===== src/rtl/alu_seq_ctrl_pkg.sv =====
// Shared control-signal header for the serial add/subtract ALU and its sequencer:
// ALU opcodes and sequencer state encodings.
package alu_seq_ctrl_pkg;

  localparam int ACC_W = 12;

  typedef enum logic {
    ALU_OP_ADD1 = 1'b0,
    ALU_OP_SUB1 = 1'b1
  } alu_op_e;

  typedef enum logic [1:0] {
    IDLE = 2'd0,
    RUN  = 2'd1,
    DONE = 2'd2
  } seq_state_e;

endpackage


===== src/rtl/alu_seq_ctrl.sv =====
// Sequencer stepping the serial ALU once per activation/weight bit pair and owning the accumulator.
// Optional feature macro: SEQ_CTRL_THRESH_EN (adds thresh_in / act_out threshold compare).
module alu_seq_ctrl
  import alu_seq_ctrl_pkg::*;
#(
  parameter int N_IN  = 64,
  parameter int CNT_W = $clog2(N_IN + 1)
) (
  input  logic                    clk,
  input  logic                    rst,
  input  logic                    start,
  input  logic [N_IN-1:0]         a_vec,
  input  logic [N_IN-1:0]         w_vec,
  input  logic signed [ACC_W-1:0] bias_in,
`ifdef SEQ_CTRL_THRESH_EN
  input  logic signed [ACC_W-1:0] thresh_in,
  output logic                    act_out,
`endif
  output logic                    busy,
  output logic                    out_valid,
  output logic signed [ACC_W-1:0] result,
  output logic                    alu_in_a_lsb,
  output logic signed [ACC_W-1:0] alu_in_b,
  output logic                    alu_op,
  input  logic signed [ACC_W-1:0] alu_out
);

  seq_state_e              state_q;
  logic [N_IN-1:0]         a_sh_q, a_sh_d;
  logic [N_IN-1:0]         w_sh_q, w_sh_d;
  logic [CNT_W-1:0]        cnt_q;
  logic signed [ACC_W-1:0] acc_q;
  logic signed [ACC_W-1:0] result_q;
  logic                    busy_q;
  logic                    out_valid_q;
  logic                    lsb_q;
  alu_op_e                 op_q;
  logic                    last_step_s;
`ifdef SEQ_CTRL_THRESH_EN
  logic signed [ACC_W-1:0] thresh_q;
  logic                    act_q;
`endif

  always_comb begin
    a_sh_d      = a_sh_q >> 1;
    w_sh_d      = w_sh_q >> 1;
    last_step_s = (cnt_q == CNT_W'(N_IN - 1));
  end

  // Operand bit and opcode are registered one step ahead so the ALU sees a_sh[0]/w_sh[0] during RUN.
  always_ff @(posedge clk) begin
    if (rst) begin
      state_q     <= IDLE;
      a_sh_q      <= '0;
      w_sh_q      <= '0;
      cnt_q       <= '0;
      acc_q       <= '0;
      result_q    <= '0;
      busy_q      <= 1'b0;
      out_valid_q <= 1'b0;
      lsb_q       <= 1'b0;
      op_q        <= ALU_OP_ADD1;
`ifdef SEQ_CTRL_THRESH_EN
      thresh_q    <= '0;
      act_q       <= 1'b0;
`endif
    end else begin
      case (state_q)
        IDLE: begin
          out_valid_q <= 1'b0;
          if (start) begin
            state_q <= RUN;
            a_sh_q  <= a_vec;
            w_sh_q  <= w_vec;
            acc_q   <= bias_in;
            cnt_q   <= '0;
            busy_q  <= 1'b1;
            lsb_q   <= a_vec[0];
            op_q    <= w_vec[0] ? ALU_OP_ADD1 : ALU_OP_SUB1;
`ifdef SEQ_CTRL_THRESH_EN
            thresh_q <= thresh_in;
`endif
          end else begin
            state_q <= IDLE;
          end
        end
        RUN: begin
          acc_q  <= alu_out;
          a_sh_q <= a_sh_d;
          w_sh_q <= w_sh_d;
          cnt_q  <= cnt_q + CNT_W'(1);
          if (last_step_s) begin
            // The final sum is alu_out this cycle; publish it together with the valid pulse.
            state_q     <= DONE;
            result_q    <= alu_out;
            out_valid_q <= 1'b1;
            lsb_q       <= 1'b0;
            op_q        <= ALU_OP_ADD1;
`ifdef SEQ_CTRL_THRESH_EN
            act_q       <= (alu_out >= thresh_q);
`endif
          end else begin
            state_q <= RUN;
            lsb_q   <= a_sh_d[0];
            op_q    <= w_sh_d[0] ? ALU_OP_ADD1 : ALU_OP_SUB1;
          end
        end
        DONE: begin
          state_q     <= IDLE;
          out_valid_q <= 1'b0;
          busy_q      <= 1'b0;
        end
        default: begin
          state_q     <= IDLE;
          out_valid_q <= 1'b0;
          busy_q      <= 1'b0;
          lsb_q       <= 1'b0;
          op_q        <= ALU_OP_ADD1;
        end
      endcase
    end
  end

  assign busy         = busy_q;
  assign out_valid    = out_valid_q;
  assign result       = result_q;
  assign alu_in_a_lsb = lsb_q;
  assign alu_in_b     = acc_q;
  assign alu_op       = op_q;
`ifdef SEQ_CTRL_THRESH_EN
  assign act_out      = act_q;
`endif

endmodule


===== config.mk =====
export PLATFORM = ihp-sg13g2
export DESIGN_NAME = alu_seq_ctrl
export DESIGN_NICKNAME = d
export VERILOG_FILES = /design/src/rtl/alu_seq_ctrl_pkg.sv /design/src/rtl/alu_seq_ctrl.sv
export SDC_FILE = /design/constraint.sdc
export NUM_CORES = 1
export LEC_CHECK = 0
export BUFFER_PORTS_ARGS = -buffer_cell sg13g2_buf_2
export CELL_PAD_IN_SITES_DETAIL_PLACEMENT = 0
export CELL_PAD_IN_SITES_GLOBAL_PLACEMENT = 1
export CORE_UTILIZATION = 44
export DETAILED_ROUTE_END_ITERATION = 8
export PLACE_DENSITY_LB_ADDON = 0.1
export SLEW_MARGIN = 20
export SYNTH_ARGS = -nofsm -noshare
export SYNTH_HDL_FRONTEND = slang
export SYNTH_SLANG_ARGS = --single-unit

===== constraint.sdc =====
create_clock -name clk -period 1.55 [get_ports clk]
set_clock_uncertainty 0.2 [all_clocks]
set_input_delay 0.2325 -clock clk [delete_from_list [all_inputs] [get_ports clk]]
set_output_delay 0.2325 -clock clk [all_outputs]
set_load 0.02 [all_outputs]

Word-level counts from Yosys, hierarchy flattened

Index checks and enable logic that the tools add are counted.

Logic and storage cells: 45
Bits in registers: 165

Add/subtract/negate cells: 1
Equal/unequal tests: 4
Multiplexer cells: 21
Bitwise logic cells: 2
Reductions and logical operators: 7

Operators by type and width:

| kind                                           | count |
|---|---|
| one-hot mux 64 bit (2 select lines)            | 2 |
| 2-to-1 mux 64 bit                              | 2 |
| one-hot mux 12 bit (2 select lines)            | 1 |
| one-hot mux 7 bit (2 select lines)             | 1 |
| 2-to-1 mux 12 bit                              | 1 |
| 2-to-1 mux 1 bit                               | 8 |
| AND reduction 2 bit                            | 4 |
| adder 7 x 1 -> 7 bit (second input constant)   | 1 |
| == test 7 x 6 -> 1 bit (second input constant) | 1 |
| 2-to-1 mux 7 bit                               | 1 |
| one-hot mux 1 bit (3 select lines)             | 2 |
| one-hot mux 2 bit (2 select lines)             | 1 |
| == test 2 x 1 -> 1 bit (second input constant) | 1 |
| == test 2 bit (second input constant)          | 1 |
| logical NOT 2 bit                              | 1 |
| 2-to-1 mux 2 bit                               | 1 |
| != test 2 bit (second input constant)          | 1 |
| inverter 1 bit                                 | 2 |
| one-hot mux 1 bit (2 select lines)             | 1 |
| nonzero test 2 bit                             | 1 |
| OR reduction 2 bit                             | 1 |

Logic depth before layout (Yosys ltp)

Gate-level depths: netlist of run 1.

Word-level depth: 3
Depth in mapped cells: 7

Worst setup path after synthesis of run 1

OpenSTA, ideal clock, no wires.

Path type: reg2reg
Start: register cnt_q[0]
End: register result_q[10], in the netlist result[10]
Arrival: 0.849 ns
Path slack: 0.371 ns
Stages on the path, launching flop included: 8
Data required time: 1.221 ns
Period minus slack after synthesis: 1.179 ns
Library setup time: 0.129 ns
Cell sequence: dfrbpq_1 > buf_16 > nand4_1 > buf_4 > or3_2 > buf_8 > nand2_2 > a21oi_2

Word-level cells in the longest chain between the ends: 2

RTL lines:

| what                          | RTL line           | source |
|---|---|---|
| from (decl)                   | alu_seq_ctrl.sv:31 | `logic [CNT_W-1:0] cnt_q;` |
| from (signal assigned)        | alu_seq_ctrl.sv:91 | `cnt_q <= cnt_q + CNT_W'(1);` |
| == test 7 x 6 -> 1 bit        | alu_seq_ctrl.sv:47 | `last_step_s = (cnt_q == CNT_W'(N_IN - 1));` |
| AND reduction 2 bit (no line) | n/a                |  |
| to (signal assigned)          | alu_seq_ctrl.sv:95 | `result_q <= alu_out;` |
| to (decl)                     | alu_seq_ctrl.sv:33 | `logic signed [ACC_W-1:0] result_q;` |

Every way passes these cells.
A chain may end at the register's enable or synchronous reset.

Worst setup path after layout of run 1

Start: input start
End: register a_sh_q[11]

Word-level cells in the longest chain between the ends: 2

RTL lines:

| what                          | RTL line           | source |
|---|---|---|
| from (decl)                   | alu_seq_ctrl.sv:11 | `input logic start,` |
| != test 2 bit (no line)       | n/a                |  |
| AND reduction 2 bit (no line) | n/a                |  |
| to (signal assigned)          | alu_seq_ctrl.sv:73 | `a_sh_q <= a_vec;` |
| to (signal assigned)          | alu_seq_ctrl.sv:89 | `a_sh_q <= a_sh_d;` |
| to (decl)                     | alu_seq_ctrl.sv:29 | `logic [N_IN-1:0] a_sh_q, a_sh_d;` |

Every way passes these cells.

==> results of run 1 <==
[routing by layer]
metal   GRT usage (%)  vias to the layer above  share of wire, %
Metal3           16.1                      104                45
Metal1              -                     4365                 -
Metal2           23.6                     3547                53
Metal5              0                        -                 0
Metal4          0.198                        0               1.9
[timing repair]
| action | 4_1_cts | 5_1_grt |
|---|---|---|
| gates resized for setup | 0 | 4 |
| setup endpoints to repair | 0 | 8 |
| hold buffers | 154 | 0 |
| endpoints found under the hold margin | 153 | 0 |
[worst min path at each step]
stage | from | endpoint | cells past startpoint
3_5_place_dp | w_sh_q[58] | w_sh_q[57] | 2
6_report | busy | busy | 2
2_1_floorplan | w_sh_q[58] | w_sh_q[57] | 2
4_1_cts | w_sh_q[58] | w_sh_q[57] | 2
5_1_grt | w_sh_q[33] | w_sh_q[32] | 2
3_3_place_gp | w_sh_q[58] | w_sh_q[57] | 2
[cells in the final DEF (no fill, tap or decap), drive strengths merged]
cell / instances
buf: 374
o21ai: 214
dfrbpq: 163
tiehi: 163
dlygate4sd3: 154
a21oi: 79
nor2: 67
inv: 63
a22oi: 55
nand3: 55
nand2: 41
nor3: 32
mux2: 28
nand2b: 5
and2: 5
nand4: 3
or2: 3
nor2b: 3
nand3b: 2
nor4: 2
a21o: 2
and4: 1
or3: 1
a221oi: 1
[logic make-up after synthesis]
| family | share of synthesized area [%] |
|---|---|
| buf+inv | 9.67 |
| compound gates | 22.0 |
| mux | 3.33 |
| simple gates | 12.6 |
| other cells | 0.0476 |
| flops | 52.3 |
[final cells by class]
type	count	area (sq um)
flip-flops and latches	163	7990
fillers	1671	11400
clock buffers	49	1500
repair buffers	479	5510
clock inverters	3	16.3
multi-input cells	599	5790
inverters	60	330
tie cells	163	1180
[state kept, by name, summed over array words and instances, names as in the netlist]
register and count:
a_sh_q 63, w_sh_q 63, alu_in_b 12, result 12, cnt_q 7, state_q 2, alu_in_a_lsb 1, alu_op 1
busy 1, out_valid 1
[critical path, cell delays in order]
cell and delay, ps:
sg13g2_dlygate4sd3_1 370, sg13g2_buf_2 110, sg13g2_or2_1 130, sg13g2_nand2_1 100
sg13g2_buf_8 120, sg13g2_buf_8 80, sg13g2_buf_1 170, sg13g2_nor2_1 80
sg13g2_nor3_1 100
[power groups by stage]
stage	Combinational [W]	Sequential, W	Clock (W)
after global placement	0.000925	0.00621	0
after global routing	0.00131	0.00619	0.00468
final	0.00119	0.00617	0.00445
after detailed placement	0.000932	0.00622	0
after CTS	0.00117	0.00617	0.00451
after floorplan	0.000590	0.00619	0
[per-stage QoR]
step | power (W) | hold WS [ps] | util (%) | setup slack (ps)
after floorplan | 0.00678 | 61.6 | - | 371
after global placement | 0.00714 | 72.9 | 54.2 | 106
after detailed placement | 0.00715 | 74.6 | 54.2 | 92.6
after CTS | 0.0119 | 78.0 | 66.2 | 89.9
after global routing | 0.0122 | 104 | 66.2 | 0.367
final | 0.0118 | 85.8 | 66.2 | 78.0
==> results.md, run 1 <==
- Cell Count, Final, Fillers Out: 1516
- Minimum clock period: 1470 ps
- Die X: 221 um
- Count of final setup violators: 0
- Cells after synthesis: 913
- Count of cell types in the netlist: 34
- Synthesized cell area: 15300 sq um
- Clock transition at the register clock pins on the worst setup and hold paths after CTS: 30 ps
- Number of buffers inserted to repair setup after CTS: 0
- Power per unit of standard cell area: 529 nW/um^2
- Leakage power figure: 890 nW
- Min-delay worst type: reg2reg
- Area delta synth->final: 46.3%
- Global-route wire length before repair: 55500 um
- Non-Filler Cell Area, Final: 22300 sq um
- Critical path data required time: 1580 ps
- Initial Utilization: 45.3%
- Final weighted congestion in routability-driven placement: 0.551
- Outcome: finished with violations
- Sum Neg Setup Slack: 0 ps
- Ratio of cells with drive above 1 in the final layout: 21.0%
- Placeable core region: 33700 sq um
- Final worst path period share: 95.0%
- Total net switching power: 0.00207 W
- Most common library cells after synthesis: 214 x sg13g2_o21ai_1, 163 x sg13g2_dfrbpq_1, 68 x sg13g2_a21oi_1
- Synthesized area divided by synthesized cell count: 16.7 sq um
- CTS H-tree lvls: 5
- Maximum count of clock buffers along a single path: 3
- Metal2 layer wirelength in the final routing: 19100 um
- Part of the total power dissipated in the clock network: 37.7%
- Hpwl dp: 26700 um
- Number of search-and-repair iterations in the first detailed-routing pass: 4
- Pin slew with the least headroom to its limit: 239 ps
- Failing checks: max-fanout violations
- Number of max-fanout violations in the final report: 1
- Yosys warning count: 1
- Number of hold violations in the final report: 0
- Setup Crit Path Kind: in2reg
- Maximum fanout encountered on the critical timing path: 8
- Total Nets Final: 1670
- Global-route usage over all layers: 9.78%
- Unrepaired setup endpoints after global routing: no
- Inserted Diodes: 0
- Data arrival time of the critical path: 1500 ps
- Tightest slew margin relative to the limit: 90.5%
- Leading area contributor after synthesis: sg13g2_dfrbpq_1
- Endpoint of the most critical register-to-register path: a_sh_q[19]
- TritonCTS clock tree: done
- Top cell type's share of synthesized area: 52.3%
- Clock root buffer: sg13g2_buf_8
- Most area-consuming cells after synthesis: sg13g2_dfrbpq_1 52%, sg13g2_o21ai_1 13%, sg13g2_a21oi_1 4.0%, sg13g2_a22oi_1 3.9%, sg13g2_mux2_1 3.3%
- Switching fraction of total power: 17.5%
- Proportion of power drawn by flip-flops and latches: 52.3%
- Startpoint of the worst-slack reg-to-reg timing path: state_q[0]
- Post-placement cell count: 1310
- Total congestion overflow after global routing: 0
- Wire length on Metal4: 678 um
- Tap cells: 0
- Clock Sinks: 163
- Antenna violation net count after detailed routing: 0
- Vias in the first global route: 8540
- Number of buffers added on ports: 182
- Routed wire length: 36000 um
- End of the critical path: a_sh_q[11]
- Clock network latency to the later pin of the worst-skew pair: 370 ps
- MaxCap Viol Count: 0
- Initial antenna violation count: 0
- DIE HEIGHT: 221 um
- Launching instance or port of the critical path: start
- Top-count cell post-synth: sg13g2_o21ai_1
- Path depth of the worst reg2reg path: 6
- CTS buffer count: 49
- Post-route DRC: 0
- Cell Area, Placed: 18300 sq um
- Leading register cell type out of synthesis: sg13g2_dfrbpq_1
- Iteration-0 DRC count of the detailed router: 287
- Maximum number of pins on one net before global-route repair: 17
- Startpoint kind of the worst setup timing path: input pin
- Flop and latch count out of synthesis: 163
- Register-to-register setup slack: 120 ps
- Peak ir drop on the vdd network: 11900 uV
- Worst setup EP type: flip-flop
- Number of vias after detailed routing: 8016
- Number of top-level design ports: 183
- Metal3 routed wirelength: 16200 um
- DIE AREA: 48900 sq um
- Number of placement rows: 48
- Via density per instance: 5.29
- Max Transition Viols Final: 0
- F_max: 679 MHz
- Combinational fraction of design power: 10.1%
- Final routed wire length divided by cell count: 23.7 um
- Pint: 0.00975 W
- Sequential area share after synthesis: 52.3%
(Power assumes the default switching activity.)
==> inputs of run 2 (changes only) <==
--- a/config.mk
+++ b/config.mk
@@ -10,7 +10,7 @@
 export CELL_PAD_IN_SITES_GLOBAL_PLACEMENT = 1
 export CORE_UTILIZATION = 44
 export DETAILED_ROUTE_END_ITERATION = 8
-export PLACE_DENSITY_LB_ADDON = 0.1
+export PLACE_DENSITY_LB_ADDON = 0.25
 export SLEW_MARGIN = 20
 export SYNTH_ARGS = -nofsm -noshare
 export SYNTH_HDL_FRONTEND = slang
==> results.md, run 2 (synthesized netlist as in run 1, its figures left out) <==
- Critical-path cell with the highest stage delay: sg13g2_dlygate4sd3_1 (unchanged)
- Power per unit of standard cell area: 530 nW/um^2 (was 529 nW/um^2)
- Global-route wire length before repair: 56500 um (was 55500 um)
- Largest registers: a_sh_q x63, w_sh_q x63 (unchanged)
- Data arrival time of the critical path: 1510 ps (was 1500 ps)
- Post-route DRC: 0 (unchanged)
- Number of max-fanout violations in the final report: 1 (unchanged)
- Antenna violation net count after detailed routing: 0 (unchanged)
- Clock Sinks: 163 (unchanged)
- Critical path data required time: 1590 ps (was 1580 ps)
- Count of final setup violators: 0 (unchanged)
- Hpwl dp: 26700 um (about the same)
- Placeable core region: 33700 sq um (unchanged)
- CTS H-tree lvls: 5 (unchanged)
- Number of top-level design ports: 183 (unchanged)
- Maximum count of clock buffers along a single path: 3 (unchanged)
- Final routed wire length divided by cell count: 23.9 um (was 23.7 um)
- Startpoint kind of the worst setup timing path: input pin (unchanged)
- Final worst path period share: 94.7% (was 95.0%)
- Number of vias after detailed routing: 8180 (was 8016)
- F_max: 682 MHz (was 679 MHz)
- Outcome: finished with violations (unchanged)
- Number of search-and-repair iterations in the first detailed-routing pass: 4 (unchanged)
- Unrepaired setup endpoints after global routing: no (unchanged)
- Peak ir drop on the vdd network: 18800 uV (was 11900 uV)
- Setup Crit Path Kind: in2reg (unchanged)
- Clock transition at the register clock pins on the worst setup and hold paths after CTS: 30 ps (about the same)
- Minimum clock period: 1470 ps (about the same)
- Inserted Diodes: 0 (unchanged)
- Iteration-0 DRC count of the detailed router: 387 (was 287)
- Max Transition Viols Final: 0 (unchanged)
- Buf/Inv on CP: 5 (unchanged)
- Initial Utilization: 45.3% (unchanged)
- Cells traversed along the worst timing path: dlygate4sd3_1 -> buf_2 -> buf_1 -> buf_2 -> buf_1 -> nand2_1 -> o21ai_1 -> a21oi_1 (was dlygate4sd3_1 -> buf_2 -> or2_1 -> nand2_1 -> buf_8 -> buf_8 -> buf_1 -> nor2_1 -> nor3_1)
- Initial antenna violation count: 0 (unchanged)
- Clock network latency to the later pin of the worst-skew pair: 370 ps (about the same)
- Number of gates on the worst path with buffers counted: 8 (was 9)
- Die X: 221 um (unchanged)
- CTS buffer count: 49 (unchanged)
- Failing checks: max-fanout violations (unchanged)
- Launching instance or port of the critical path: start (unchanged)
- Total Nets Final: 1673 (was 1670)
- CP top delay family: buffers and inverters (unchanged)
- Commonest non-fill, non-tap cell in the layout: sg13g2_buf_2 (was sg13g2_o21ai_1)
- Register-to-register setup slack: 110 ps (was 120 ps)
- Clock root buffer: sg13g2_buf_8 (unchanged)
- Startpoint of the worst-slack reg-to-reg timing path: state_q[0] (unchanged)
- Maximum number of pins on one net before global-route repair: 17 (unchanged)
- DIE HEIGHT: 221 um (unchanged)
- DIE AREA: 48900 sq um (unchanged)
- CP peak stage delay: 350 ps (was 370 ps)
- Finished Core Util: 65.9% (was 66.2%)
- Number of hold violations in the final report: 0 (unchanged)
- Vias in the first global route: 8579 (was 8540)
- Pin slew with the least headroom to its limit: 265 ps (was 239 ps)
- Global-route usage over all layers: 9.90% (was 9.78%)
- Leakage power figure: 892 nW (was 890 nW)
- Sum Neg Setup Slack: 0 ps (unchanged)
- MaxCap Viol Count: 0 (unchanged)
- Most frequent cells in the layout: 215 x sg13g2_buf_2, 214 x sg13g2_o21ai_1, 163 x sg13g2_dfrbpq_1, 163 x sg13g2_tiehi, 151 x sg13g2_dlygate4sd3_1 (was 214 x sg13g2_o21ai_1, 211 x sg13g2_buf_2, 163 x sg13g2_dfrbpq_1, 163 x sg13g2_tiehi, 154 x sg13g2_dlygate4sd3_1)
- Path depth of the worst reg2reg path: 7 (was 6)
- Number of placement rows: 48 (unchanged)
- Area delta synth->final: 45.5% (was 46.3%)
- Tap cells: 0 (unchanged)
- Routed wire length: 36300 um (was 36000 um)
- Min-delay worst type: in2reg (was reg2reg)
- Worst setup EP type: flip-flop (unchanged)
- Via density per instance: 5.39 (was 5.29)
- Total congestion overflow after global routing: 0 (unchanged)
- Ratio of cells with drive above 1 in the final layout: 20.7% (was 21.0%)
- Number of buffers added on ports: 182 (unchanged)
- Maximum fanout encountered on the critical timing path: 8 (unchanged)
- End of the critical path: a_sh_q[57] (was a_sh_q[11])
- Final weighted congestion in routability-driven placement: 0.551 (about the same)
- Tightest slew margin relative to the limit: 89.4% (was 90.5%)
- TritonCTS clock tree: done (unchanged)
- Endpoint of the most critical register-to-register path: a_sh_q[14] (was a_sh_q[19])
[run 2: worst min path at each step]
stage / from / endpoint / depth (start not counted)
CTS: w_vec[4] / w_sh_q[4] / 5
finish: w_vec[4] / w_sh_q[4] / 5
global route: w_vec[4] / w_sh_q[4] / 5
detailed placement: w_sh_q[33] / w_sh_q[32] / 2
floorplan: w_sh_q[58] / w_sh_q[57] / 2
global placement: a_sh_q[60] / a_sh_q[59] / 2
[run 2: where the power goes]
| group | internal [W] | switching [W] |
|---|---|---|
| clock | 0.00306 | 0.00138 |
| sequential | 0.00606 | 0.000110 |
| combinational | 0.000589 | 0.000573 |
[run 2: layout make-up]
type	instances	area, sq um
fill	1675	11500
sequential	163	7990
multi-input combinational	599	5790
timing repair buffer	482	5390
clock buffer	49	1500
tie	163	1180
inverter	60	330
clock inverter	3	16.3
[run 2: routing by layer]
metal,wire [um],vias up,GRT usage [%]
Metal5,15,-,0
Metal4,709,6,0.0988
Metal3,16100,164,15.9
Metal2,19500,3642,24.5
Metal1,-,4368,-
[run 2: worst register-to-register path: stages (launching register included)]
cell and delay (ps):
sg13g2_dfrbpq_1 240, sg13g2_buf_2 140, sg13g2_nor2_1 60, sg13g2_nor2_2 150
sg13g2_buf_2 180, sg13g2_buf_2 150, sg13g2_nor2_1 50, sg13g2_nor3_1 130
[run 2: what timing repair did]
item | CTS | global route
setup endpoints to repair | 0 | 35
gates resized for setup | 0 | 6
hold endpoints to repair | 154 | 0
setup buffers | 0 | 2
hold buffers | 151 | 0
[run 2: stage by stage]
step           setup slack (ps)  hold WS (ps)  cell area (sq um)  power, W  cells
4_1_cts                    48.0          3.91              22200    0.0118   1517
6_report                   82.9          18.8              22200    0.0118   1519
3_5_place_dp               81.6          78.5              18200   0.00711   1314
3_3_place_gp                109          68.6              18200   0.00710   1314
2_1_floorplan               371          61.6              16400   0.00678   1075
5_1_grt                    21.8          34.6              22200    0.0122   1519
==> inputs of run 3 (changes only) <==
==> constraint.sdc (replaced) <==
create_clock -name clk -period 1.57 [get_ports clk]
set_clock_uncertainty 0.2 [all_clocks]
set_input_delay 0.2355 -clock clk [delete_from_list [all_inputs] [get_ports clk]]
set_output_delay 0.2355 -clock clk [all_outputs]
set_load 0.02 [all_outputs]
==> results.md, run 3 (synthesized netlist as in run 1, its figures left out) <==
- Die X: 221 um (unchanged)
- Number of search-and-repair iterations in the first detailed-routing pass: 4 (unchanged)
- Switching fraction of total power: 17.6% (was 17.5%)
- Total congestion overflow after global routing: 0 (unchanged)
- Maximum fanout encountered on the critical timing path: 8 (unchanged)
- Clock transition at the register clock pins on the worst setup and hold paths after CTS: 30 ps (about the same)
- Via density per instance: 5.39 (about the same)
- Minimum clock period: 1480 ps
- Number of buffers inserted to repair setup after CTS: 0 (unchanged)
- Worst setup EP type: flip-flop (unchanged)
- Max Transition Viols Final: 0 (unchanged)
- Unrepaired setup endpoints after global routing: no (unchanged)
- Critical path data required time: 1610 ps (was 1590 ps)
- Number of placement rows: 48 (unchanged)
- F_max: 676 MHz
- Combinational fraction of design power: 9.9% (about the same)
- Ratio of cells with drive above 1 in the final layout: 21.4% (was 20.7%)
- Most frequent cells in the layout: 226 x sg13g2_buf_2, 214 x sg13g2_o21ai_1, 163 x sg13g2_dfrbpq_1, 163 x sg13g2_tiehi, 152 x sg13g2_dlygate4sd3_1 (was 215 x sg13g2_buf_2, 214 x sg13g2_o21ai_1, 163 x sg13g2_dfrbpq_1, 163 x sg13g2_tiehi, 151 x sg13g2_dlygate4sd3_1)
- Multi-input combinational cell area: 5790 sq um (unchanged)
- Data arrival time of the critical path: 1520 ps (was 1510 ps)
- Min-delay worst type: in2reg (unchanged)
- Number of buffers added on ports: 182 (unchanged)
- Tap cells: 0 (unchanged)
- MaxCap Viol Count: 0 (unchanged)
- Endpoint of the most critical register-to-register path: result[9] (was a_sh_q[14])
- Proportion of power drawn by flip-flops and latches: 52.2% (was 52.4%)
- Maximum count of clock buffers along a single path: 3 (unchanged)
- Final worst path period share: 94.3%
- Leakage power figure: 897 nW (was 892 nW)
- Number of hold violations in the final report: 0 (unchanged)
- Startpoint of the worst-slack reg-to-reg timing path: cnt_q[3] (was state_q[0])
- Worst-case hold path end point: w_sh_q[1] (was w_sh_q[4])
- Clock network latency to the later pin of the worst-skew pair: 370 ps (about the same)
- Path depth of the worst reg2reg path: 5 (was 7)
- Global-route wire length before repair: 56900 um (was 56500 um)
- Total net switching power: 0.00205 W (was 0.00206 W)
- Register Area: 7990 sq um (unchanged)
- Cell Area, Placed: 18300 sq um (was 18200 sq um)
- Initial Utilization: 45.3% (unchanged)
- Outcome: finished with violations (unchanged)
- Pin slew with the least headroom to its limit: 309 ps (was 265 ps)
- Total Nets Final: 1676 (was 1673)
- Area delta synth->final: 45.9% (was 45.5%)
- CTS H-tree lvls: 5 (unchanged)
- Number of fill cells: 1648 (was 1675)
- Post-route DRC: 0 (unchanged)
- Clock Sinks: 163 (unchanged)
- Hpwl dp: 27000 um (was 26700 um)
- Placeable core region: 33700 sq um (unchanged)
- Number of top-level design ports: 183 (unchanged)
- Tightest slew margin relative to the limit: 87.7% (was 89.4%)
- DIE HEIGHT: 221 um (unchanged)
- Sum Neg Setup Slack: 0 ps (unchanged)
- Startpoint kind of the worst setup timing path: input pin (unchanged)
- Final weighted congestion in routability-driven placement: 0.559 (was 0.551)
- Number of vias after detailed routing: 8207 (was 8180)
- Failing checks: max-fanout violations (unchanged)
- Non-Filler Cell Area, Final: 22300 sq um (was 22200 sq um)
- CTS buffer count: 49 (unchanged)
- Setup Crit Path Kind: in2reg (unchanged)
- Count of final setup violators: 0 (unchanged)
- Inserted Diodes: 0 (unchanged)
- Beginning of the worst hold path: w_vec[1] (was w_vec[4])
- Power per unit of standard cell area: 524 nW/um^2 (was 530 nW/um^2)
- Antenna violation net count after detailed routing: 0 (unchanged)
- Register-to-register setup slack: 140 ps (was 110 ps)
- Peak ir drop on the vdd network: 4850 uV (was 18800 uV)
- DIE AREA: 48900 sq um (unchanged)
- Iteration-0 DRC count of the detailed router: 362 (was 387)
- Hold path cells: 5 (unchanged)
- TritonCTS clock tree: done (unchanged)
- Routed wire length: 36200 um (was 36300 um)
- Number of max-fanout violations in the final report: 1 (unchanged)
- Part of the total power dissipated in the clock network: 37.8% (was 37.7%)
- Pint: 0.00961 W (was 0.00971 W)
- Largest registers: a_sh_q x63, w_sh_q x63 (unchanged)
- Vias in the first global route: 8696 (was 8579)
- Initial antenna violation count: 0 (unchanged)
- Global-route usage over all layers: 9.94% (was 9.90%)
- Commonest non-fill, non-tap cell in the layout: sg13g2_buf_2 (unchanged)
- Final routed wire length divided by cell count: 23.8 um (was 23.9 um)
- Clock root buffer: sg13g2_buf_8 (unchanged)
- Maximum number of pins on one net before global-route repair: 17 (unchanged)
-- run 3: power by group through the flow --
stage          Combinational (W)  Sequential, W  Clock, W
2_1_floorplan           0.000582        0.00612         0
3_3_place_gp            0.000900        0.00613         0
4_1_cts                  0.00115        0.00609   0.00447
5_1_grt                  0.00128        0.00611   0.00466
3_5_place_dp            0.000908        0.00614         0
6_report                 0.00116        0.00609   0.00441
-- run 3: per-layer routing --
layer	routed length, um	track usage [%]
Metal5	0	0
Metal4	787	0.162
Metal3	16000	15.7
Metal2	19400	24.8
-- run 3: worst max path at each step --
stage	slack [ps]	end	depth (start not counted)	start
2_1_floorplan	390	result[10]	7	cnt_q[0]
3_3_place_gp	150	a_sh_q[60]	7	start
3_5_place_dp	30	w_sh_q[31]	8	start
4_1_cts	30	w_sh_q[31]	9	start
5_1_grt	7	result[9]	5	cnt_q[3]
6_report	90	w_sh_q[31]	9	start
-- run 3: metrics by stage --
step / worst slack, ps / cells / total power, W / hold slack [ps] / utilization, %
3_5_place_dp: 34.1 / 1318 / 0.00704 / 73.9 / 54.2
4_1_cts: 29.4 / 1522 / 0.0117 / 12.5 / 66.0
5_1_grt: 6.75 / 1522 / 0.0121 / 45.9 / 66.1
6_report: 90.3 / 1522 / 0.0117 / 33.8 / 66.1
2_1_floorplan: 391 / 1075 / 0.00670 / 61.6 / -
3_3_place_gp: 154 / 1317 / 0.00703 / 68.6 / 54.1
-- run 3: layout make-up --
| class | instances | share of cell area (%) |
|---|---|---|
| tie | 163 | 5.31 |
| clock inverter | 3 | 0.0733 |
| clock buffer | 49 | 6.76 |
| sequential | 163 | 35.9 |
| multi-input combinational | 599 | 26.0 |
| inverter | 60 | 1.48 |
| timing repair buffer | 485 | 24.5 |
-- run 3: timing repair --
| item | CTS | global route |
|---|---|---|
| endpoints found under the setup margin | 0 | 12 |
| resized for setup | 0 | 3 |
| hold endpoints to repair | 151 | 0 |
| hold buffers | 152 | 0 |
-- run 3: worst max-delay path, cell delays in order --
cell,delay [ps]
sg13g2_dlygate4sd3_1,360
sg13g2_buf_2,120
sg13g2_or2_1,140
sg13g2_nand2_1,80
sg13g2_buf_2,130
sg13g2_buf_2,110
sg13g2_buf_2,130
sg13g2_a22oi_1,100
sg13g2_o21ai_1,110
